[src/rtl/rob_recovery_ctrl_pkg.sv]
// Shared definitions for ROB misprediction recovery: busy-table state encoding
// and default sizing.
package rob_recovery_ctrl_pkg;

  localparam int PRF_WIDTH         = 6;
  localparam int ROB_DEPTH_DEFAULT = 32;

  // Encoding is consumed directly by the rename busy table.
  typedef enum logic [1:0] {
    ROB_IDLE     = 2'd0,
    ROB_ROLLBACK = 2'd1,
    ROB_WALK     = 2'd2
  } rob_state_e;

endpackage

[src/rtl/rob_recovery_ctrl.sv]
// Misprediction recovery sequencer: one ROLLBACK cycle clears the busy table,
// then a two-entries-per-cycle WALK re-marks surviving, incomplete destinations.
module rob_recovery_ctrl
  import rob_recovery_ctrl_pkg::*;
#(
  parameter int ROB_DEPTH = ROB_DEPTH_DEFAULT,
  parameter int ROB_IDX_W = $clog2(ROB_DEPTH)
) (
  input  logic                 clk,
  input  logic                 reset_n,
  input  logic                 flush_valid,
  input  logic [ROB_IDX_W:0]   flush_rob_ptr,
  input  logic [ROB_IDX_W:0]   rob_head_ptr,
  output logic [ROB_IDX_W-1:0] walk_rd_idx0,
  output logic [ROB_IDX_W-1:0] walk_rd_idx1,
  input  logic                 rob_rd0_rd_en,
  input  logic [PRF_WIDTH-1:0] rob_rd0_prd,
  input  logic                 rob_rd0_complete,
  input  logic                 rob_rd1_rd_en,
  input  logic [PRF_WIDTH-1:0] rob_rd1_prd,
  input  logic                 rob_rd1_complete,
  output logic [1:0]           rob_state,
  output logic                 rob_walk0_valid,
  output logic [PRF_WIDTH-1:0] rob_walk0_prd,
  output logic                 rob_walk0_complete,
  output logic                 rob_walk1_valid,
  output logic [PRF_WIDTH-1:0] rob_walk1_prd,
  output logic                 rob_walk1_complete,
  output logic                 recovery_stall,
  output logic                 walk_done
);

  localparam logic [1:0] ST_IDLE     = ROB_IDLE;
  localparam logic [1:0] ST_ROLLBACK = ROB_ROLLBACK;
  localparam logic [1:0] ST_WALK     = ROB_WALK;

  localparam logic [ROB_IDX_W:0] ONE = (ROB_IDX_W+1)'(1);
  localparam logic [ROB_IDX_W:0] TWO = (ROB_IDX_W+1)'(2);

  logic [1:0]         state;
  logic [ROB_IDX_W:0] walk_ptr;
  logic [ROB_IDX_W:0] remaining;
  logic [ROB_IDX_W:0] step;
  logic [ROB_IDX_W:0] walk_ptr_p1;
  logic               in_walk;
  logic               last_walk;

  always_comb begin
    in_walk     = (state == ST_WALK);
    step        = (remaining >= TWO) ? TWO : remaining;
    last_walk   = in_walk && (remaining <= TWO);
    walk_ptr_p1 = walk_ptr + ONE;
  end

  // Remaining carries the wrap bit so a completely full ROB (N = ROB_DEPTH) fits.
  always_ff @(posedge clk) begin
    if (!reset_n) begin
      state     <= ST_IDLE;
      walk_ptr  <= '0;
      remaining <= '0;
    end else if (flush_valid) begin
      // A flush in any state (including a nested one) restarts recovery.
      state     <= ST_ROLLBACK;
      walk_ptr  <= rob_head_ptr;
      remaining <= (flush_rob_ptr - rob_head_ptr) + ONE;
    end else begin
      case (state)
        ST_ROLLBACK: state <= ST_WALK;
        ST_WALK: begin
          walk_ptr  <= walk_ptr + step;
          remaining <= remaining - step;
          if (last_walk) state <= ST_IDLE;
        end
        default: state <= ST_IDLE;
      endcase
    end
  end

  always_comb begin
    rob_state          = state;
    recovery_stall     = (state != ST_IDLE);
    walk_done          = last_walk && !flush_valid;
    walk_rd_idx0       = '0;
    walk_rd_idx1       = '0;
    rob_walk0_valid    = 1'b0;
    rob_walk0_prd      = '0;
    rob_walk0_complete = 1'b0;
    rob_walk1_valid    = 1'b0;
    rob_walk1_prd      = '0;
    rob_walk1_complete = 1'b0;
    if (in_walk) begin
      walk_rd_idx0    = walk_ptr[ROB_IDX_W-1:0];
      walk_rd_idx1    = walk_ptr_p1[ROB_IDX_W-1:0];
      rob_walk0_valid = (remaining >= ONE) && rob_rd0_rd_en;
      rob_walk1_valid = (remaining >= TWO) && rob_rd1_rd_en;
    end
    if (rob_walk0_valid) begin
      rob_walk0_prd      = rob_rd0_prd;
      rob_walk0_complete = rob_rd0_complete;
    end
    if (rob_walk1_valid) begin
      rob_walk1_prd      = rob_rd1_prd;
      rob_walk1_complete = rob_rd1_complete;
    end
  end

endmodule
[config.mk]
export PLATFORM = ihp-sg13g2
export DESIGN_NAME = rob_recovery_ctrl
export DESIGN_NICKNAME = d
export VERILOG_FILES = /design/src/rtl/rob_recovery_ctrl_pkg.sv /design/src/rtl/rob_recovery_ctrl.sv
export SDC_FILE = /design/constraint.sdc
export NUM_CORES = 1
export LEC_CHECK = 0
export BUFFER_PORTS_ARGS = -buffer_cell sg13g2_buf_2
export CAP_MARGIN = 20
export CORE_MARGIN = 18
export CORE_UTILIZATION = 35
export CTS_BUF_LIST = sg13g2_buf_4 sg13g2_buf_8
export CTS_CLUSTER_DIAMETER = 30
export DETAILED_ROUTE_END_ITERATION = 8
export PLACE_DENSITY_LB_ADDON = 0.12
export SLEW_MARGIN = 20
export SYNTH_ARGS = -nofsm -noshare
export SYNTH_HDL_FRONTEND = slang
export SYNTH_SLANG_ARGS = --single-unit
export TNS_END_PERCENT = 50
[constraint.sdc]
create_clock -name clk -period 1.2 [get_ports clk]
set_clock_uncertainty 0.05 [all_clocks]
set_input_delay 0.24 -clock clk [delete_from_list [all_inputs] [get_ports clk]]
set_output_delay 0.24 -clock clk [all_outputs]
set_load 0.05 [all_outputs]
==> Word-level counts from Yosys, hierarchy flattened <==
Cells that the tools add are included.
{ "word_totals": {"in_bits": 31, "ff_bits": 14, "output_inout_bits": 30, "word_cells": 41} }
{ "classes": {"addsub": 5, "n_lt_le_gt_ge": 3, "mux": 16, "eq_ne": 4, "reduce_logical": 8, "bitwise": 1} }
{ "op_table": {"columns": ["op", "n"], "rows": [
  ["2-to-1 mux 6 bit", 7],
  ["subtractor 6 bit", 2],
  ["2-to-1 mux 5 bit", 2],
  ["adder 6 x 1 -> 6 bit, second input constant", 1],
  ["adder 6 bit", 1],
  [">= comparator 6 x 1 -> 1 bit, second input constant", 1],
  [">= comparator 6 x 2 -> 1 bit, second input constant", 1],
  ["<= comparator 6 x 2 -> 1 bit, second input constant", 1],
  ["adder 5 x 1 -> 5 bit, second input constant", 1],
  ["2-to-1 mux 1 bit", 5],
  ["logical AND 1 bit", 4],
  ["one-hot mux 2 bit (2 select lines)", 1],
  ["nonzero test 2 bit", 2],
  ["!= test 3 x 2 -> 1 bit, second input constant", 1],
  ["equality test 2 x 1 -> 1 bit, second input constant", 1],
  ["equality test 2 bit, second input constant", 1],
  ["2-to-1 mux 2 bit", 1],
  ["!= test 2 x 1 -> 1 bit, second input constant", 1],
  ["OR reduction 2 bit", 1],
  ["logical NOT 1 bit", 1],
  ["NOT 1 bit", 1]
]} }

==> Depth between registers and ports, before layout <==
Gate-level depths: netlist of the first run.
{ "logic_depth": {"depth_word": 5, "depth_mapped": 7, "mapped_depth_nobuf": 6} }

==> Worst setup path after synthesis of the first run <==
Ideal clock, no wire load.
{ "synth_path": {"path_kind": "register to output", "start": "register state[0] (netlist: rob_state[0])", "end": "output rob_walk1_complete", "t_required_ns": 0.910, "t_arrival_ns": 1.281, "n_path_buf": 1, "path_stages_with_launch": 5, "path_slack_ns": -0.371, "cell_sequence": "dfrbpq_1 nand2b_2 buf_2 nor3_2 and2_1"} }
{ "synth_between": {"elab_chain_cells": 3} }
{ "synth_lines": {"columns": ["element", "line", "rtl"], "rows": [
  ["from (decl)", "rob_recovery_ctrl.sv:40", "logic [1:0] state;"],
  ["from (signal assigned)", "rob_recovery_ctrl.sv:58", "state <= ST_IDLE;"],
  ["from (signal assigned)", "rob_recovery_ctrl.sv:63", "state <= ST_ROLLBACK;"],
  ["from (signal assigned)", "rob_recovery_ctrl.sv:68", "ST_ROLLBACK: state <= ST_WALK;"],
  ["equality test 2 bit", "rob_recovery_ctrl.sv:49", "in_walk = (state == ST_WALK);"],
  ["2-to-1 mux 1 bit", "rob_recovery_ctrl.sv:91", "if (in_walk) begin"],
  ["named net rob_walk1_valid", "rob_recovery_ctrl.sv:26", "output logic rob_walk1_valid,"],
  ["2-to-1 mux 1 bit", "rob_recovery_ctrl.sv:101", "if (rob_walk1_valid) begin"],
  ["to (decl)", "rob_recovery_ctrl.sv:28", "output logic rob_walk1_complete,"]
]} }
The timed path passes the listed nets, and every way through them passes these cells.

==> Final worst setup path of the first run <==
{ "layout_path": {"start": "register remaining[2]", "end": "output walk_done"} }
{ "layout_between": {"elab_chain_cells": 3} }
{ "layout_lines": {"columns": ["element", "line", "rtl"], "rows": [
  ["from (decl)", "rob_recovery_ctrl.sv:42", "logic [ROB_IDX_W:0] remaining;"],
  ["from (signal assigned)", "rob_recovery_ctrl.sv:65", "remaining <= (flush_rob_ptr - rob_head_ptr) + ONE;"],
  ["from (signal assigned)", "rob_recovery_ctrl.sv:71", "remaining <= remaining - step;"],
  ["<= comparator 6 x 2 -> 1 bit", "rob_recovery_ctrl.sv:51", "last_walk = in_walk && (remaining <= TWO);"],
  ["logical AND 1 bit", "rob_recovery_ctrl.sv:51", null],
  ["logical AND 1 bit", "rob_recovery_ctrl.sv:82", "walk_done = last_walk && !flush_valid;"],
  ["to (decl)", "rob_recovery_ctrl.sv:30", "output logic walk_done"]
]} }
Every way passes these cells.

==> results.py, run 1 <==
metrics = {
    "layout": {
        "stdcell_area_um2": 3590,
        "syn2layout_area_growth_pct": 60.7,
        "nets": 312,
        "layout-drive-gt1-share_pct": 37.1,
        "fillerInstances": 342,
        "fin_cells": 280,
        "diodes": 0,
    },
    "power_and_ir_drop": {
        "pwr-share-comb_pct": 28.6,
        "p_int_w": 0.000891,
        "p_leak_nw": 179,
        "power_density_nw_per_um2": 324,
        "vdd_drop_max_mv": 2.64,
        "p_clk_share_pct": 15.8,
        "finalPower_w": 0.00116,
        "swShare_pct": 23.3,
        "p_seq_share_pct": 55.5,
        "switchingPower_w": 0.000271,
    },
    "synth": {
        "ys_seq_area_share_pct": 28.5,
        "synth_area_per_cell_um2": 13.3,
        "ys_ff_latch": 13,
        "synth_mux_area_share_pct": 1.63,
        "synth_xor_area_share_pct": 13.7,
        "synth_cell_type_count": 34,
        "synth-compound-area-share_pct": 13.7,
        "syn_inst": 168,
        "yosys_warnings": 1,
        "synth_flop_cell": "dfrbpq_1",
        "syn_area_um2": 2230,
        "yosys.area_share.simple_pct": 37.2,
        "synth_comb_area_leader": "simple AND/OR/NAND/NOR gates",
    },
    "grt": {
        "antenna_found_initial": 0,
        "grt_pass1_vias": 1448,
        "grt_max_degree": 9,
        "grt_pass1_wl_mm": 9.01,
        "grt_overflow_total": 0,
        "track_usage_pct": 5.81,
    },
    "cts": {
        "clkLatencyLatePin_ps": 170,
        "cts_tree": "done",
        "clock-sinks": 13,
        "cts-buffers-inserted": 3,
        "htree_levels": 1,
        "root_buffer": "buf_4",
        "clk_pin_slew_ps": 50,
        "postCtsHoldBufs": 0,
        "cts_buffer_depth": 2,
    },
    "run_status": {
        "outcome": "complete, but fails checks",
        "violations": "setup timing",
    },
    "timing": {
        "drv_fanout": 0,
        "setup-tns-final_ps": -1820,
        "rsz0062_at_grt": "true",
        "fin_ws_ps": -138,
        "setup_viol": 23,
        "min_period_over_period_pct": 112,
        "slew_headroom_pct": 91.5,
        "holdWs_ps": 212,
        "max_freq_mhz": 747,
        "fin_crit_ps": 1340,
        "maxSlewViolCount": 0,
        "tightest_slew_ps": 213,
        "hold_viol": 0,
    },
    "drt": {
        "drt-metal2-wl_mm": 3.06,
        "route.metal3.wl_mm": 2.63,
        "initialDrtViolationCount": 72,
        "drt_wl_total_mm": 5.72,
        "dr.pass1.iters": 4,
        "antenna_left": 0,
        "num_vias": 1402,
        "wire_per_inst_um": 20.4,
        "routed-wl-metal4_um": 19,
        "viasPerCell": 5.01,
        "drc_errors": 0,
    },
    "floorplan": {
        "die_area_um2": 13400,
        "initial_core_util_pct": 37.3,
        "num_rows": 20,
        "fp.coreArea_um2": 5990,
        "die_w_um": 116,
        "io_pins": 61,
        "n_tap_cell": 0,
        "die_h_um": 116,
    },
    "place": {
        "port_buffers": 60,
        "dpl.cell_count": 270,
        "hpwl_mm": 4.65,
        "place.gp.congestion": 0.579,
        "dpl-instance-area_um2": 3100,
    },
    "setup_path": {
        "setup.worst_path.class": "flop to primary output",
        "critPathCaptureType": "primary output",
        "worstPathMaxFanout": 3,
        "start_kind": "flop",
        "crit_arrival_ps": 1050,
        "required_ps": 910,
    },
    "min_path": {
        "hold_path.class": "primary input to flop",
    },
    "run": {
        "max_cap_viol_count": 0,
    },
}
-- power by group through the flow --
| stage | sequential [W] | clock (W) | combinational [W] |
|---|---|---|---|
| after global placement | 0.000651 | 0 | 0.000280 |
| after floorplan | 0.000651 | 0 | 0.000179 |
| final | 0.000645 | 0.000184 | 0.000333 |
| after global routing | 0.000648 | 0.000208 | 0.000364 |
| after detailed placement | 0.000652 | 0 | 0.000281 |
| after CTS | 0.000644 | 0.000190 | 0.000310 |
-- worst max-delay path, cell delays in order, from the launching register on --
cell and delay, ps:
dfrbpq_1 180, or4_1 250, buf_8 100, a21o_1 120, nor3_2 110, buf_8 110
-- Yosys cell counts (4+ instances only) --
library cell / instances / area share (%)
a21oi_1: 9 / 3.7
a221oi_1: 5 / 3.3
and2_1: 23 / 9.3
dfrbpq_1: 13 / 29
inv_1: 9 / 2.2
nand2_1: 11 / 3.6
nand2b_1: 6 / 2.4
nor2_1: 12 / 3.9
nor2b_1: 8 / 3.3
nor3_1: 5 / 2.0
nor3_2: 4 / 2.9
o21ai_1: 10 / 4.1
xnor2_1: 12 / 7.8
xor2_1: 9 / 5.9
-- cell usage in the layout (no fill, tap or decap), drive strengths merged --
cell    instances
nand3           2
or3             1
and2           23
a221oi          5
a21oi          10
inv            10
nand2          12
nand4           3
or4             1
o21ai          10
tiehi          13
a22oi           2
nand2b          7
xor2            9
nor3            9
a21o            2
dfrbpq         13
or2             2
xnor2          12
nor2b          10
mux2            2
nor2           12
nand3b          1
nor4            2
buf           105
and3            2
-- sequential cells by signal, summed over array words and instances (netlist names) --
name	cells
walk_ptr	5
rob_state	2
remaining	6
-- cell families (layout without fill, tap and decap cells) --
| group | Yosys count | in the layout |
|---|---|---|
| simple gates | 87 | 87 |
| compound gates | 29 | 29 |
| xor+xnor | 21 | 21 |
| buf+inv | 15 | 115 |
| flops | 13 | 13 |
| mux | 2 | 2 |
| other cells | 1 | 13 |
-- through the flow --
step / worst slack, ps / util [%]
floorplan: -255 / -
global placement: -10.8 / 51.7
detailed placement: -21.6 / 51.7
CTS: -154 / 58.2
global route: -226 / 59.9
finish: -138 / 59.9
-- worst paths after layout --
| kind | startpoint | endpoint | slack, ps | cells past startpoint |
|---|---|---|---|---|
| setup / recovery | remaining[2] | walk_done | -140 | 5 |
| hold / removal | reset_n | remaining[5] | 210 | 3 |
| setup reg to reg | remaining[2] | walk_ptr[0] | -30 | 8 |
| hold reg to reg | remaining[5] | remaining[5] | 320 | 3 |
-- final cells by class --
| cell class | count | area (um^2) | share of cell area, % |
|---|---|---|---|
| tie | 13 | 94.3 | 2.63 |
| timing repair buffer | 102 | 1210 | 33.9 |
| clock inverter | 1 | 5.44 | 0.152 |
| multi-input combinational | 139 | 1530 | 42.8 |
| clock buffer | 3 | 43.5 | 1.21 |
| sequential | 13 | 646 | 18.0 |
| inverter | 9 | 49.0 | 1.37 |
-- metal layers --
layer / vias up / part of all wire [%] / GRT usage (%)
Metal1: 793 / - / -
Metal2: 599 / 54 / 14.5
Metal3: 10 / 46 / 9.39
Metal4: 0 / 0.33 / 0
Metal5: - / 0 / 0
-- what timing repair did --
| item | 4_1_cts | 5_1_grt |
|---|---|---|
| gates resized for setup | 49 | 15 |
| endpoints found under the setup margin | 27 | 33 |
| pin swaps | 13 | 13 |
| setup buffers | 3 | 3 |
(Power assumes the default switching activity.)
==> run 2, diff against run 1 <==
Settings changed: SKIP_LAST_GASP set to 1.
==> run 2 against run 1 <==
- the run still ends with setup timing unresolved
- critical endpoint unchanged
- final area fell by 0.35%
- via count rose by 1.4%
- cell count grew 1.4%
- sequential power hardly changed
- fmax decreased by 1.7%
==> results.py, run 2 (synthesis gave the netlist of run 1 again) <==
metrics = {
    "cts": {
        "cts_buffer_depth": 2,
        "htree_levels": 1,
        "clk_pin_slew_ps": 50,
        "root_buffer": "buf_4",
        "postCtsHoldBufs": 0,
        "cts-buffers-inserted": 3,
        "clkLatencyLatePin_ps": 170,
        "clock-sinks": 13,
        "cts_tree": "done",
    },
    "grt": {
        "grt_max_degree": 9,
        "antenna_found_initial": 0,
        "track_usage_pct": 5.67,
        "grt_overflow_total": 0,
        "grt_pass1_wl_mm": 8.86,
        "grt_pass1_vias": 1437,
    },
    "layout": {
        "final_cell_mix": "buf_2, buf_1, buf_8, tiehi",
        "stdcell_area_um2": 3570,
        "layout-drive-gt1-share_pct": 35.2,
        "fin_cells": 284,
        "largest_reg_flops": 6,
        "diodes": 0,
        "nets": 316,
        "syn2layout_area_growth_pct": 60.1,
        "regMostFlops": "remaining",
        "layout_commonest_cell": "buf_2",
    },
    "timing": {
        "min_period_over_period_pct": 113,
        "drv_fanout": 0,
        "maxSlewViolCount": 0,
        "fin_crit_ps": 1360,
        "max_freq_mhz": 735,
        "tightest_slew_ps": 226,
        "rsz0062_at_grt": "true",
        "hold_viol": 0,
        "slew_headroom_pct": 91.0,
        "fin_ws_ps": -161,
        "setup_viol": 32,
    },
    "setup_path": {
        "required_ps": 910,
        "worstPathMaxFanout": 3,
        "setup.worst_path.class": "flop to primary output",
        "rr_worst_depth": 8,
        "crit_arrival_ps": 1070,
        "start_kind": "flop",
        "critPathCaptureType": "primary output",
    },
    "place": {
        "place.gp.congestion": 0.579,
        "port_buffers": 60,
        "dpl-instance-area_um2": 3100,
        "dpl.cell_count": 270,
        "hpwl_mm": 4.65,
    },
    "floorplan": {
        "initial_core_util_pct": 37.3,
        "die_h_um": 116,
        "n_tap_cell": 0,
        "io_pins": 61,
        "die_w_um": 116,
        "num_rows": 20,
        "die_area_um2": 13400,
        "fp.coreArea_um2": 5990,
    },
    "drt": {
        "wire_per_inst_um": 20.1,
        "initialDrtViolationCount": 95,
        "drt_wl_total_mm": 5.71,
        "drc_errors": 0,
        "num_vias": 1421,
        "dr.pass1.iters": 4,
        "viasPerCell": 5.00,
        "antenna_left": 0,
    },
    "run_status": {
        "violations": "setup timing",
        "outcome": "complete, but fails checks",
    },
    "power_and_ir_drop": {
        "p_leak_nw": 179,
        "power_density_nw_per_um2": 323,
        "vdd_drop_max_mv": 2.63,
        "finalPower_w": 0.00115,
    },
    "min_path": {
        "hold_depth": 3,
        "hold_path.class": "primary input to flop",
    },
    "run": {
        "max_cap_viol_count": 0,
    },
}
[run 2: layout make-up]
type	count	area, um^2
clock buffer	3	43.5
clock inverter	1	5.44
multi-input combinational	139	1520
fill	347	2410
timing repair buffer	106	1210
sequential	13	644
tie	13	94.3
inverter	9	49.0
[run 2: power by group]
group	internal, W	switching [W]	total, W
Sequential	0.000625	0.0000200	0.000645
Clock	0.0000947	0.0000896	0.000184
Combinational	0.000164	0.000160	0.000324
Total	0.000884	0.000269	0.00115
[run 2: routing by layer]
| metal | routed length (um) | global-route usage (%) | vias up |
|---|---|---|---|
| Metal5 | 0 | 0 | - |
| Metal1 | - | - | 801 |
| Metal2 | 3050 | 13.8 | 610 |
| Metal3 | 2630 | 9.39 | 10 |
| Metal4 | 21 | 0 | 0 |
[run 2: worst paths after layout]
check,from,to,slack [ps]
max reg2reg,remaining[2],walk_ptr[0],-80
min,reset_n,remaining[5],210
min reg2reg,rob_state[1],rob_state[1],310
max,remaining[2],walk_done,-160
[run 2: metrics by stage]
step	util [%]	setup slack (ps)	hold WS (ps)	TNS, ps
3_3_place_gp	51.7	-10.8	251	-29.1
5_1_grt	59.7	-230	219	-5660
4_1_cts	56.0	-154	205	-2940
3_5_place_dp	51.7	-21.6	252	-79.4
6_report	59.7	-161	210	-2610
2_1_floorplan	-	-255	225	-3020
[run 2: repair_timing]
action	4_1_cts	5_1_grt
pin swaps	13	12
resized for setup	27	25
endpoints found under the setup margin	27	33
setup buffers	3	7
[run 2: critical path, stage by stage (launching register included)]
cell and delay, ps:
dfrbpq_1 180, or4_1 250, buf_8 100, a21o_1 130
nor3_2 120, buf_8 120
